===== config.mk =====
export PLATFORM = ihp-sg13g2
export DESIGN_NAME = simmem_release_scheduler
export DESIGN_NICKNAME = d
export VERILOG_FILES = /design/src/rtl/simmem_pkg.sv /design/src/rtl/simmem_release_slot.sv /design/src/rtl/simmem_release_scheduler.sv
export SDC_FILE = /design/constraint.sdc
export NUM_CORES = 1
export LEC_CHECK = 0
export ABC_AREA = 1
export ABC_CLOCK_PERIOD_IN_PS = 1800
export BUFFER_PORTS_ARGS = -buffer_cell sg13g2_buf_1
export CAP_MARGIN = 20
export CORE_MARGIN = 20
export CORE_UTILIZATION = 55
export DETAILED_ROUTE_END_ITERATION = 6
export GPL_TIMING_DRIVEN = 1
export PLACE_DENSITY = 0.7
export SLEW_MARGIN = 20
export SYNTH_ARGS = -nofsm -noshare
export SYNTH_HDL_FRONTEND = slang
export SYNTH_HIERARCHICAL = 1
export SYNTH_SLANG_ARGS = --single-unit

===== constraint.sdc =====
create_clock -name clk_i -period 1.8 [get_ports clk_i]
set_input_delay 0 -clock clk_i [delete_from_list [all_inputs] [get_ports clk_i]]
set_output_delay 0 -clock clk_i [all_outputs]
set_load 0.05 [all_outputs]

===== src/rtl/simmem_pkg.sv =====
// simmem_pkg: shared types and sizing for the simmem response banks.
//   - WrNumSlots/WrDelayWidth, RdNumSlots/RdDelayWidth: per-bank sizing.
//   - sched_req_t:  schedule request bundle {addr, id, delay}.
//   - slot_state_t: one release-tracking slot {valid, arrived, id, cnt}.
// Struct field widths are taken from the widest bank. Modules default their
// parameters to these values, so the default build has matching widths.
package simmem_pkg;

    localparam int unsigned WrNumSlots   = 16;
    localparam int unsigned WrDelayWidth = 8;
    localparam int unsigned RdNumSlots   = 16;
    localparam int unsigned RdDelayWidth = 8;
    localparam int unsigned AxiNumIds    = 4;
    localparam int unsigned AxiIdW       = $clog2(AxiNumIds);

    localparam int unsigned ReqSlotW  = $clog2((WrNumSlots > RdNumSlots) ? WrNumSlots : RdNumSlots);
    localparam int unsigned ReqDelayW = (WrDelayWidth > RdDelayWidth) ? WrDelayWidth : RdDelayWidth;

    typedef struct packed {
        logic [ReqSlotW-1:0]  addr;
        logic [AxiIdW-1:0]    id;
        logic [ReqDelayW-1:0] delay;
    } sched_req_t;

    typedef struct packed {
        logic                 valid;
        logic                 arrived;
        logic [AxiIdW-1:0]    id;
        logic [ReqDelayW-1:0] cnt;
    } slot_state_t;

endpackage


===== src/rtl/simmem_release_slot.sv =====
// simmem_release_slot: tracking state for one bank slot.
// Holds valid/arrived flags, the AXI ID, the latency down-counter and the
// mask of older same-ID slots, and reports whether the slot may be released.
// Ports:
//   clk_i, rst_i     clock, synchronous active-high reset
//   i_accept         schedule request accepted into this slot this cycle
//   i_id, i_delay    AXI ID and latency captured on accept
//   i_arrived        bank stored the response for this slot
//   i_older          same-ID valid slots at accept time (already release-masked)
//   i_released       effective release vector of the whole bank
//   i_release_self   this slot is being released this cycle
//   o_valid, o_id    slot is tracked / its AXI ID
//   o_eligible       valid & arrived & counter expired & no older same-ID slot
module simmem_release_slot
    import simmem_pkg::*;
#(
    parameter int unsigned NumSlots = WrNumSlots
) (
    input  logic                 clk_i,
    input  logic                 rst_i,
    input  logic                 i_accept,
    input  logic [AxiIdW-1:0]    i_id,
    input  logic [ReqDelayW-1:0] i_delay,
    input  logic                 i_arrived,
    input  logic [NumSlots-1:0]  i_older,
    input  logic [NumSlots-1:0]  i_released,
    input  logic                 i_release_self,
    output logic                 o_valid,
    output logic [AxiIdW-1:0]    o_id,
    output logic                 o_eligible
);

    slot_state_t         r_st;
    logic [NumSlots-1:0] r_older;

    always_ff @(posedge clk_i) begin
        if (rst_i) begin
            r_st    <= '0;
            r_older <= '0;
        end else if (i_accept) begin
            // An accept only ever targets an invalid slot, so it cannot
            // coincide with this slot's own release.
            r_st.valid   <= 1'b1;
            r_st.arrived <= i_arrived;
            r_st.id      <= i_id;
            r_st.cnt     <= i_delay;
            r_older      <= i_older & ~i_released;
        end else begin
            r_older <= r_older & ~i_released;
            if (i_release_self) begin
                r_st.valid   <= 1'b0;
                r_st.arrived <= 1'b0;
            end else if (r_st.valid && i_arrived) begin
                r_st.arrived <= 1'b1;
            end
            // Latency counts down regardless of arrival and sticks at zero.
            if (r_st.valid && r_st.cnt != '0) begin
                r_st.cnt <= r_st.cnt - 1'b1;
            end
        end
    end

    assign o_valid    = r_st.valid;
    assign o_id       = r_st.id;
    assign o_eligible = r_st.valid && r_st.arrived && (r_st.cnt == '0) && (r_older == '0);

endmodule


===== src/rtl/simmem_release_scheduler.sv =====
// simmem_release_scheduler: decides when each response held in a simmem
// bank may leave it. One instance per bank (write-response, read-data).
// A slot is releasable once its simulated delay has elapsed, its response
// has arrived, and every older slot with the same AXI ID has been released.
// Ports:
//   clk_i, rst_i        clock, synchronous active-high reset
//   sched_valid_i/ready_o, sched_addr_i/id_i/delay_i   schedule handshake
//   arrived_onehot_i    bank stored a slot's response
//   release_en_o        multi-hot of slots allowed to leave (state only)
//   released_onehot_i   bank reports a slot released
//   pending_o           slot is tracked
//   stat_released_o, stat_stall_o   only with SIMMEM_RELEASE_STATS_EN defined
// Optional feature macro: SIMMEM_RELEASE_STATS_EN (release/stall counters).
module simmem_release_scheduler
    import simmem_pkg::*;
#(
    parameter  int unsigned NumSlots   = WrNumSlots,
    parameter  int unsigned NumIds     = AxiNumIds,
    parameter  int unsigned DelayWidth = WrDelayWidth,
    localparam int unsigned SlotW      = $clog2(NumSlots),
    localparam int unsigned IdW        = $clog2(NumIds)
) (
    input  logic                  clk_i,
    input  logic                  rst_i,
    input  logic                  sched_valid_i,
    output logic                  sched_ready_o,
    input  logic [SlotW-1:0]      sched_addr_i,
    input  logic [IdW-1:0]        sched_id_i,
    input  logic [DelayWidth-1:0] sched_delay_i,
    input  logic [NumSlots-1:0]   arrived_onehot_i,
    output logic [NumSlots-1:0]   release_en_o,
    input  logic [NumSlots-1:0]   released_onehot_i,
    output logic [NumSlots-1:0]   pending_o
`ifdef SIMMEM_RELEASE_STATS_EN
    ,
    output logic [31:0]           stat_released_o,
    output logic [31:0]           stat_stall_o
`endif
);

    sched_req_t                     w_req;
    logic [NumSlots-1:0]            w_valid;
    logic [NumSlots-1:0]            w_elig;
    logic [NumSlots-1:0][IdW-1:0]   w_id;
    logic [NumSlots-1:0]            w_same;
    logic [NumSlots-1:0]            w_older_in;
    logic [NumSlots-1:0]            w_rel;
    logic                           w_accept;

    assign w_req = '{addr: sched_addr_i, id: sched_id_i, delay: sched_delay_i};

    assign sched_ready_o = ~w_valid[w_req.addr];
    assign w_accept      = sched_valid_i & sched_ready_o;

    // Release reports for slots that are not enabled are dropped.
    assign w_rel = released_onehot_i & w_elig;

    // Same-ID slots still tracked become the new slot's ordering mask;
    // slots leaving this very cycle are excluded.
    always_comb begin
        w_same = '0;
        for (int s = 0; s < NumSlots; s++) begin
            w_same[s] = w_valid[s] && (w_id[s] == w_req.id);
        end
        w_older_in = w_same & ~w_rel;
    end

    for (genvar s = 0; s < NumSlots; s++) begin : g_slot
        simmem_release_slot #(
            .NumSlots (NumSlots)
        ) u_slot (
            .clk_i          (clk_i),
            .rst_i          (rst_i),
            .i_accept       (w_accept && (w_req.addr == SlotW'(s))),
            .i_id           (w_req.id),
            .i_delay        (w_req.delay),
            .i_arrived      (arrived_onehot_i[s]),
            .i_older        (w_older_in),
            .i_released     (w_rel),
            .i_release_self (w_rel[s]),
            .o_valid        (w_valid[s]),
            .o_id           (w_id[s]),
            .o_eligible     (w_elig[s])
        );
    end

    assign release_en_o = w_elig;
    assign pending_o    = w_valid;

`ifdef SIMMEM_RELEASE_STATS_EN
    logic [31:0] r_stat_released;
    logic [31:0] r_stat_stall;
    logic [31:0] w_pop;

    always_comb begin
        w_pop = '0;
        for (int s = 0; s < NumSlots; s++) begin
            w_pop = w_pop + 32'(released_onehot_i[s]);
        end
    end

    always_ff @(posedge clk_i) begin
        if (rst_i) begin
            r_stat_released <= '0;
            r_stat_stall    <= '0;
        end else begin
            r_stat_released <= r_stat_released + w_pop;
            if ((w_elig != '0) && (released_onehot_i == '0)) begin
                r_stat_stall <= r_stat_stall + 32'd1;
            end
        end
    end

    assign stat_released_o = r_stat_released;
    assign stat_stall_o    = r_stat_stall;
`endif

    // The bank may only release slots this scheduler has enabled.
    a_release_enabled: assert property (@(posedge clk_i) disable iff (rst_i)
        (released_onehot_i & ~w_elig) == '0);

endmodule


==> results of run 1 <==
==> worst min-delay path by stage <==
stage / to / slack [ns] / startpoint
after floorplan: g_slot[0].u_slot/o_id[1] / 0.1 / sched_id_i[1]
after global placement: g_slot[13].u_slot/r_st[10] / 0.19 / arrived_onehot_i[13]
after detailed placement: g_slot[13].u_slot/r_st[10] / 0.20 / arrived_onehot_i[13]
after CTS: g_slot[11].u_slot/r_st[5] / 0.001 / sched_delay_i[5]
after global routing: g_slot[11].u_slot/r_st[5] / 0.03 / sched_delay_i[5]
final: g_slot[10].u_slot/o_id[1] / 0.03 / sched_id_i[1]
==> routing by layer <==
layer | vias up | wire [um] | global-route usage [%]
Metal1 | 11600 | - | -
Metal2 | 10500 | 52400 | 31.6
Metal3 | 817 | 44200 | 20.1
Metal4 | 14 | 5070 | 0.103
Metal5 | - | 166 | 0
==> report_power, final <==
part	internal (W)	switching, W
logic	0.000572	0.00104
registers	0.0138	0.000106
clock network	0.00525	0.00289
==> area by class of cell <==
| class | instances | share of cell area, % |
|---|---|---|
| sequential | 448 | 40.9 |
| multi-input combinational | 2140 | 35.7 |
| timing repair buffer | 509 | 9.31 |
| tie | 448 | 6.06 |
| clock buffer | 65 | 5.50 |
| inverter | 231 | 2.45 |
==> synth_stat cells, drive strengths merged <==
cell type and n:
nand2b 17, a21o 16, o21ai 160, xor2 32, and2 1, nor3 144, nor2 701, nor4 320
a21oi 176, nand4 16, dfrbpq 448, tiehi 16, nand3 88, xnor2 32, nand2 420, buf 168
inv 231, nor2b 17
==> metrics by stage <==
step / total power, W / area, um^2
6_report: 0.0237 / 53600
5_1_grt: 0.0243 / 53600
4_1_cts: 0.0236 / 53000
3_5_place_dp: 0.0155 / 49700
3_3_place_gp: 0.0155 / 49700
2_1_floorplan: 0.0150 / 46900
==> sequential cells by signal, indices dropped and copies added (netlist names) <==
| name | flops |
|---|---|
| g_slot.u_slot/o_id | 32 |
| g_slot.u_slot/r_older | 256 |
| g_slot.u_slot/o_valid | 16 |
| g_slot.u_slot/r_st | 144 |
==> worst reg2reg max path, stage delays in order, from the launching register on <==
cell and delay [ns]:
dfrbpq_1 0.22, nand2_1 0.06, nand2_1 0.05, nor2_1 0.08, nor2_1 0.05, nor2_1 0.07, nand3_1 0.09, buf_4 0.10
buf_1 0.11, nor3_2 0.12, buf_8 0.11, buf_2 0.14, buf_1 0.13, nor2_1 0.06, nor4_1 0.15
==> what timing repair did <==
action	CTS	global route
hold buffers	19	0
setup buffers	0	32
pin swaps	0	16
setup endpoints to repair	74	365
hold endpoints to repair	19	0
gates resized for setup	4	82
==> cell families (layout without fill, tap and decap cells) <==
family / Yosys count / after routing / share of synthesized area [%]
flops: 448 / 448 / 50.3
xor+xnor: 64 / 64 / 2.13
compound gates: 352 / 352 / 7.66
simple gates: 1724 / 1724 / 33.6
buf+inv: 399 / 805 / 6.04
other cells: 16 / 448 / 0.266
==> flow_summary.ini, run 1 <==
[status]
outcome = completed

[final_layout]
area_growth_pct = 23.0
final_cell_mix = nor2_1, tiehi, dfrbpq_1
regArea_um2 = 22000
diodes = 0
postLayoutCoreUtil_pct = 69.1
n_fill_cell = 3782
num-nets-final = 3892
multi_input_area_um2 = 19200
drive_above_1_share_pct = 11.1
final_common_cell = nor2_1
fin_cells = 3841

[yosys]
yosysTopAreaCell = dfrbpq_1
netlist_area_um2 = 43600
syn_area_per_cell_um2 = 14.5
synth_top_area_share_pct = 50.3
syn_inst = 3003
synth.distinct_cells = 29
synth.area.top_cells = dfrbpq_1, nor2_1, nor4_1
ys_seq_area_share_pct = 50.3
yosys_warnings = 19
ys_ff_latch = 448

[timing]
finalSetupViolCount = 0
timing.hold.ws_ns = 0.0298
drv_fanout = 0
period_needed_ns = 1.72
finalHoldViolCount = 0
period_share_pct = 95.7
fin_ws_ns = 0.0773
worst_pin_slew_ns = 0.430
slew_headroom_pct = 82.9
drv_slew = 0
fin_setup_tns_ns = 0
fmax_mhz = 580
skew_ns = 0.00624

[job]
maxCapViolCount = 0

[die]
die_y_um = 322
rows = 73
die-area_um2 = 103000
tap_cells = 0
pin_count = 82
start_util_pct = 56.2
fp.coreArea_um2 = 77600
fp.dieW_um = 322

[placed_design]
placed_cells = 3725
port_buffers = 81
globalplace.congestion = 0.504
hpwl_um = 79300
dpl_worst_slack_ns = -0.328

[route]
firstDrtPassIters = 5
drc = 0
drt-vias-per-instance = 5.98
wl_per_cell_um = 26.5
drtIter0Drc = 1485
drtAntennaViolNets = 0
routed_wl_um = 102000
via_count = 23000

[worst_hold_path]
hold_depth = 4
min_path_type = in -> reg

[worst_setup_path]
path_class = reg -> reg
cp.arrival_ns = 1.85
r2r_slack_ns = 0.08
cp_slowest_cell = dfrbpq_1
crit_path_frequent_cell = nor2_1
crit_chain = nand2_1 > nand2_1 > nor2_1 > nor2_1 > nor2_1 > nand3_1 > buf_4 > buf_1 > nor3_2 > buf_8 > buf_2 > buf_1 > nor2_1 > nor4_1
worstPathMaxFanout = 8
start_kind = register
worstRegToRegCells = 14
startpoint = g_slot[1].u_slot/o_valid
cp.depth = 14
reg2reg_from = g_slot[1].u_slot/o_valid
crit_end = g_slot[4].u_slot/r_older[9]
critPathTopFamily = simple AND/OR/NAND/NOR gates
setup.worst_path.end_class = register
r2r-end = g_slot[4].u_slot/r_older[9]
timing.critical_path.buf_inv = 5
slowest_delay_ns = 0.22
critPathRequiredTime_ns = 1.93

[power]
p_leak_nw = 1800
p_per_area_nw_per_um2 = 441
ir_drop_uv = 9850

[global_routing]
overflow = 0
grt_pass1_wl_um = 155000
antenna_found_initial = 1
grt_pass1_vias = 21900
track_usage_pct = 12.7
grt_max_degree = 9

[clock_network]
cts.clk_slew.worst_paths_ns = 0.03
cts_buffers = 65
htree_num_levels = 3
cts.sinks = 448
tritoncts = built
insertion_delay_ns = 0.29
clockRootBuffer = buf_16
cts_buffer_depth = 3
Note: power is estimated with default switching activity, not from simulation.
==> run 2, diff against run 1 <==
Settings changed: CORE_UTILIZATION 55 to 35, PLACE_DENSITY 0.7 to 0.47.
==> run 2 against run 1 <==
Net effect: non-clock buffer count is 79 higher; highest routed layer is now Metal4; critical endpoint is now g_slot[12].u_slot/r_older[11]; global-route usage is 3.3 points lower; fmax is 2.2% higher.
==> flow_summary.ini, run 2 (same netlist as run 1, synthesis figures left out) <==
[clock_network]
htree_num_levels = 3
insertion_delay_ns = 0.30
clockRootBuffer = buf_16
cts.clk_slew.worst_paths_ns = 0.03
cts.sinks = 448
cts_buffer_depth = 3
tritoncts = built
cts_buffers = 65

[placed_design]
hpwl_um = 88800
globalplace.congestion = 0.485
port_buffers = 81
dpl_worst_slack_ns = -0.345

[final_layout]
area_growth_pct = 26.6
final_common_cell = nor2_1
n_fill_cell = 7578
max_flop_register = g_slot.u_slot/r_older
diodes = 0
num-nets-final = 3971
drive_above_1_share_pct = 12.7
final_cell_mix = nor2_1, tiehi, dfrbpq_1
largest_reg_flops = 256
postLayoutCoreUtil_pct = 45.1

[power]
power_w = 0.0239
p_per_area_nw_per_um2 = 432
ir_drop_uv = 13300
p_leak_nw = 4470

[die]
fp.dieW_um = 393
tap_cells = 0
die_y_um = 393
fp.coreArea_um2 = 123000
start_util_pct = 35.6
rows = 92
pin_count = 82
die-area_um2 = 154000

[global_routing]
track_usage_pct = 9.39
grt_max_degree = 9
busiest_layer = Metal2
metal3_usage_pct = 16.1
overflow = 0
antenna_found_initial = 0
use_metal2_pct = 21.9
grt_pass1_wl_um = 169000
grt_pass1_vias = 23100
grt_util_metal4_pct = 0.0788

[worst_hold_path]
hold_depth = 4
min_from = released_onehot_i[14]
min_path_type = in -> reg
min_to = g_slot[14].u_slot/r_older[14]

[worst_setup_path]
r2r-end = g_slot[12].u_slot/r_older[11]
start_kind = register
path_class = reg -> reg
worstPathMaxFanout = 8
setup.worst_path.end_class = register
worstRegToRegCells = 16
critPathRequiredTime_ns = 1.94
r2r_slack_ns = 0.11
reg2reg_from = g_slot[10].u_slot/o_valid
cp.arrival_ns = 1.82

[route]
firstDrtPassIters = 5
routed_wl_um = 112000
wl_per_cell_um = 28.7
via_count = 22500
drt-vias-per-instance = 5.75
drtIter0Drc = 1082
drtAntennaViolNets = 0
drc = 0

[timing]
period_share_pct = 93.6
drv_fanout = 0
timing.hold.ws_ns = 0.0515
period_needed_ns = 1.69
fin_ws_ns = 0.115
finalSetupViolCount = 0
worst_pin_slew_ns = 0.481
finalHoldViolCount = 0
fmax_mhz = 593
slew_headroom_pct = 80.8
skew_ns = 0.00918
drv_slew = 0

[status]
outcome = completed

[job]
maxCapViolCount = 0
==> run 2: how the worst max path moves through the flow <==
stage | cells past startpoint | slack [ns] | endpoint | start
2_1_floorplan | 10 | 0.01 | g_slot[14].u_slot/r_st[10] | g_slot[14].u_slot/r_st[0]
3_3_place_gp | 15 | -0.23 | g_slot[7].u_slot/r_st[10] | sched_addr_i[1]
3_5_place_dp | 16 | -0.35 | g_slot[6].u_slot/r_older[1] | sched_addr_i[1]
4_1_cts | 14 | 0.0003 | g_slot[10].u_slot/r_older[9] | g_slot[11].u_slot/o_valid
5_1_grt | 17 | -0.01 | g_slot[0].u_slot/r_st[2] | g_slot[9].u_slot/o_valid
6_report | 16 | 0.11 | g_slot[12].u_slot/r_older[11] | g_slot[10].u_slot/o_valid
==> run 2: layout make-up <==
cell class,instances,area (um^2),share of cell area (%)
multi-input combinational,2140,19300,34.9
timing repair buffer,588,6460,11.7
clock buffer,65,2950,5.34
inverter,231,1320,2.39
tie,448,3250,5.89
sequential,448,22000,39.8
==> run 2: where the power goes <==
group	switching, W	internal (W)
Combinational	0.00106	0.000612
Sequential	0.000106	0.0138
Clock	0.00301	0.00525
Total	0.00418	0.0197
==> run 2: worst max-delay path, cell delays in order, from the launching register on <==
cell and delay, ns:
dfrbpq_2 0.19, buf_8 0.07, nand3_1 0.04, nand2_1 0.09, nor2_2 0.05, nor2_1 0.05, nor2_2 0.06, nand3_1 0.08
buf_4 0.10, buf_8 0.09, nor3_2 0.15, buf_8 0.12, buf_8 0.08, buf_16 0.07, buf_4 0.10, nor2_1 0.04
nor4_1 0.14
==> run 2: layer usage <==
metal   wire (um)  vias up
Metal5          0        -
Metal4       2180        0
Metal3      52900      368
Metal2      57400    10400
Metal1          -    11800
==> run 2: timing repair <==
item / 4_1_cts / 5_1_grt
setup buffers: 4 / 27
pin swaps: 2 / 29
hold endpoints to repair: 18 / 0
gates cloned: 0 / 0
resized for setup: 18 / 66
hold buffers: 18 / 0
setup endpoints to repair: 56 / 345
==> run 2: through the flow <==
step	instance area, um^2	std cells	setup TNS (ns)
detailed placement	51300	3807	-10.15
finish	55200	3920	0
CTS	54600	3893	0
global placement	51200	3803	-4.83
floorplan	46900	3435	0
global route	55200	3920	-0.0827
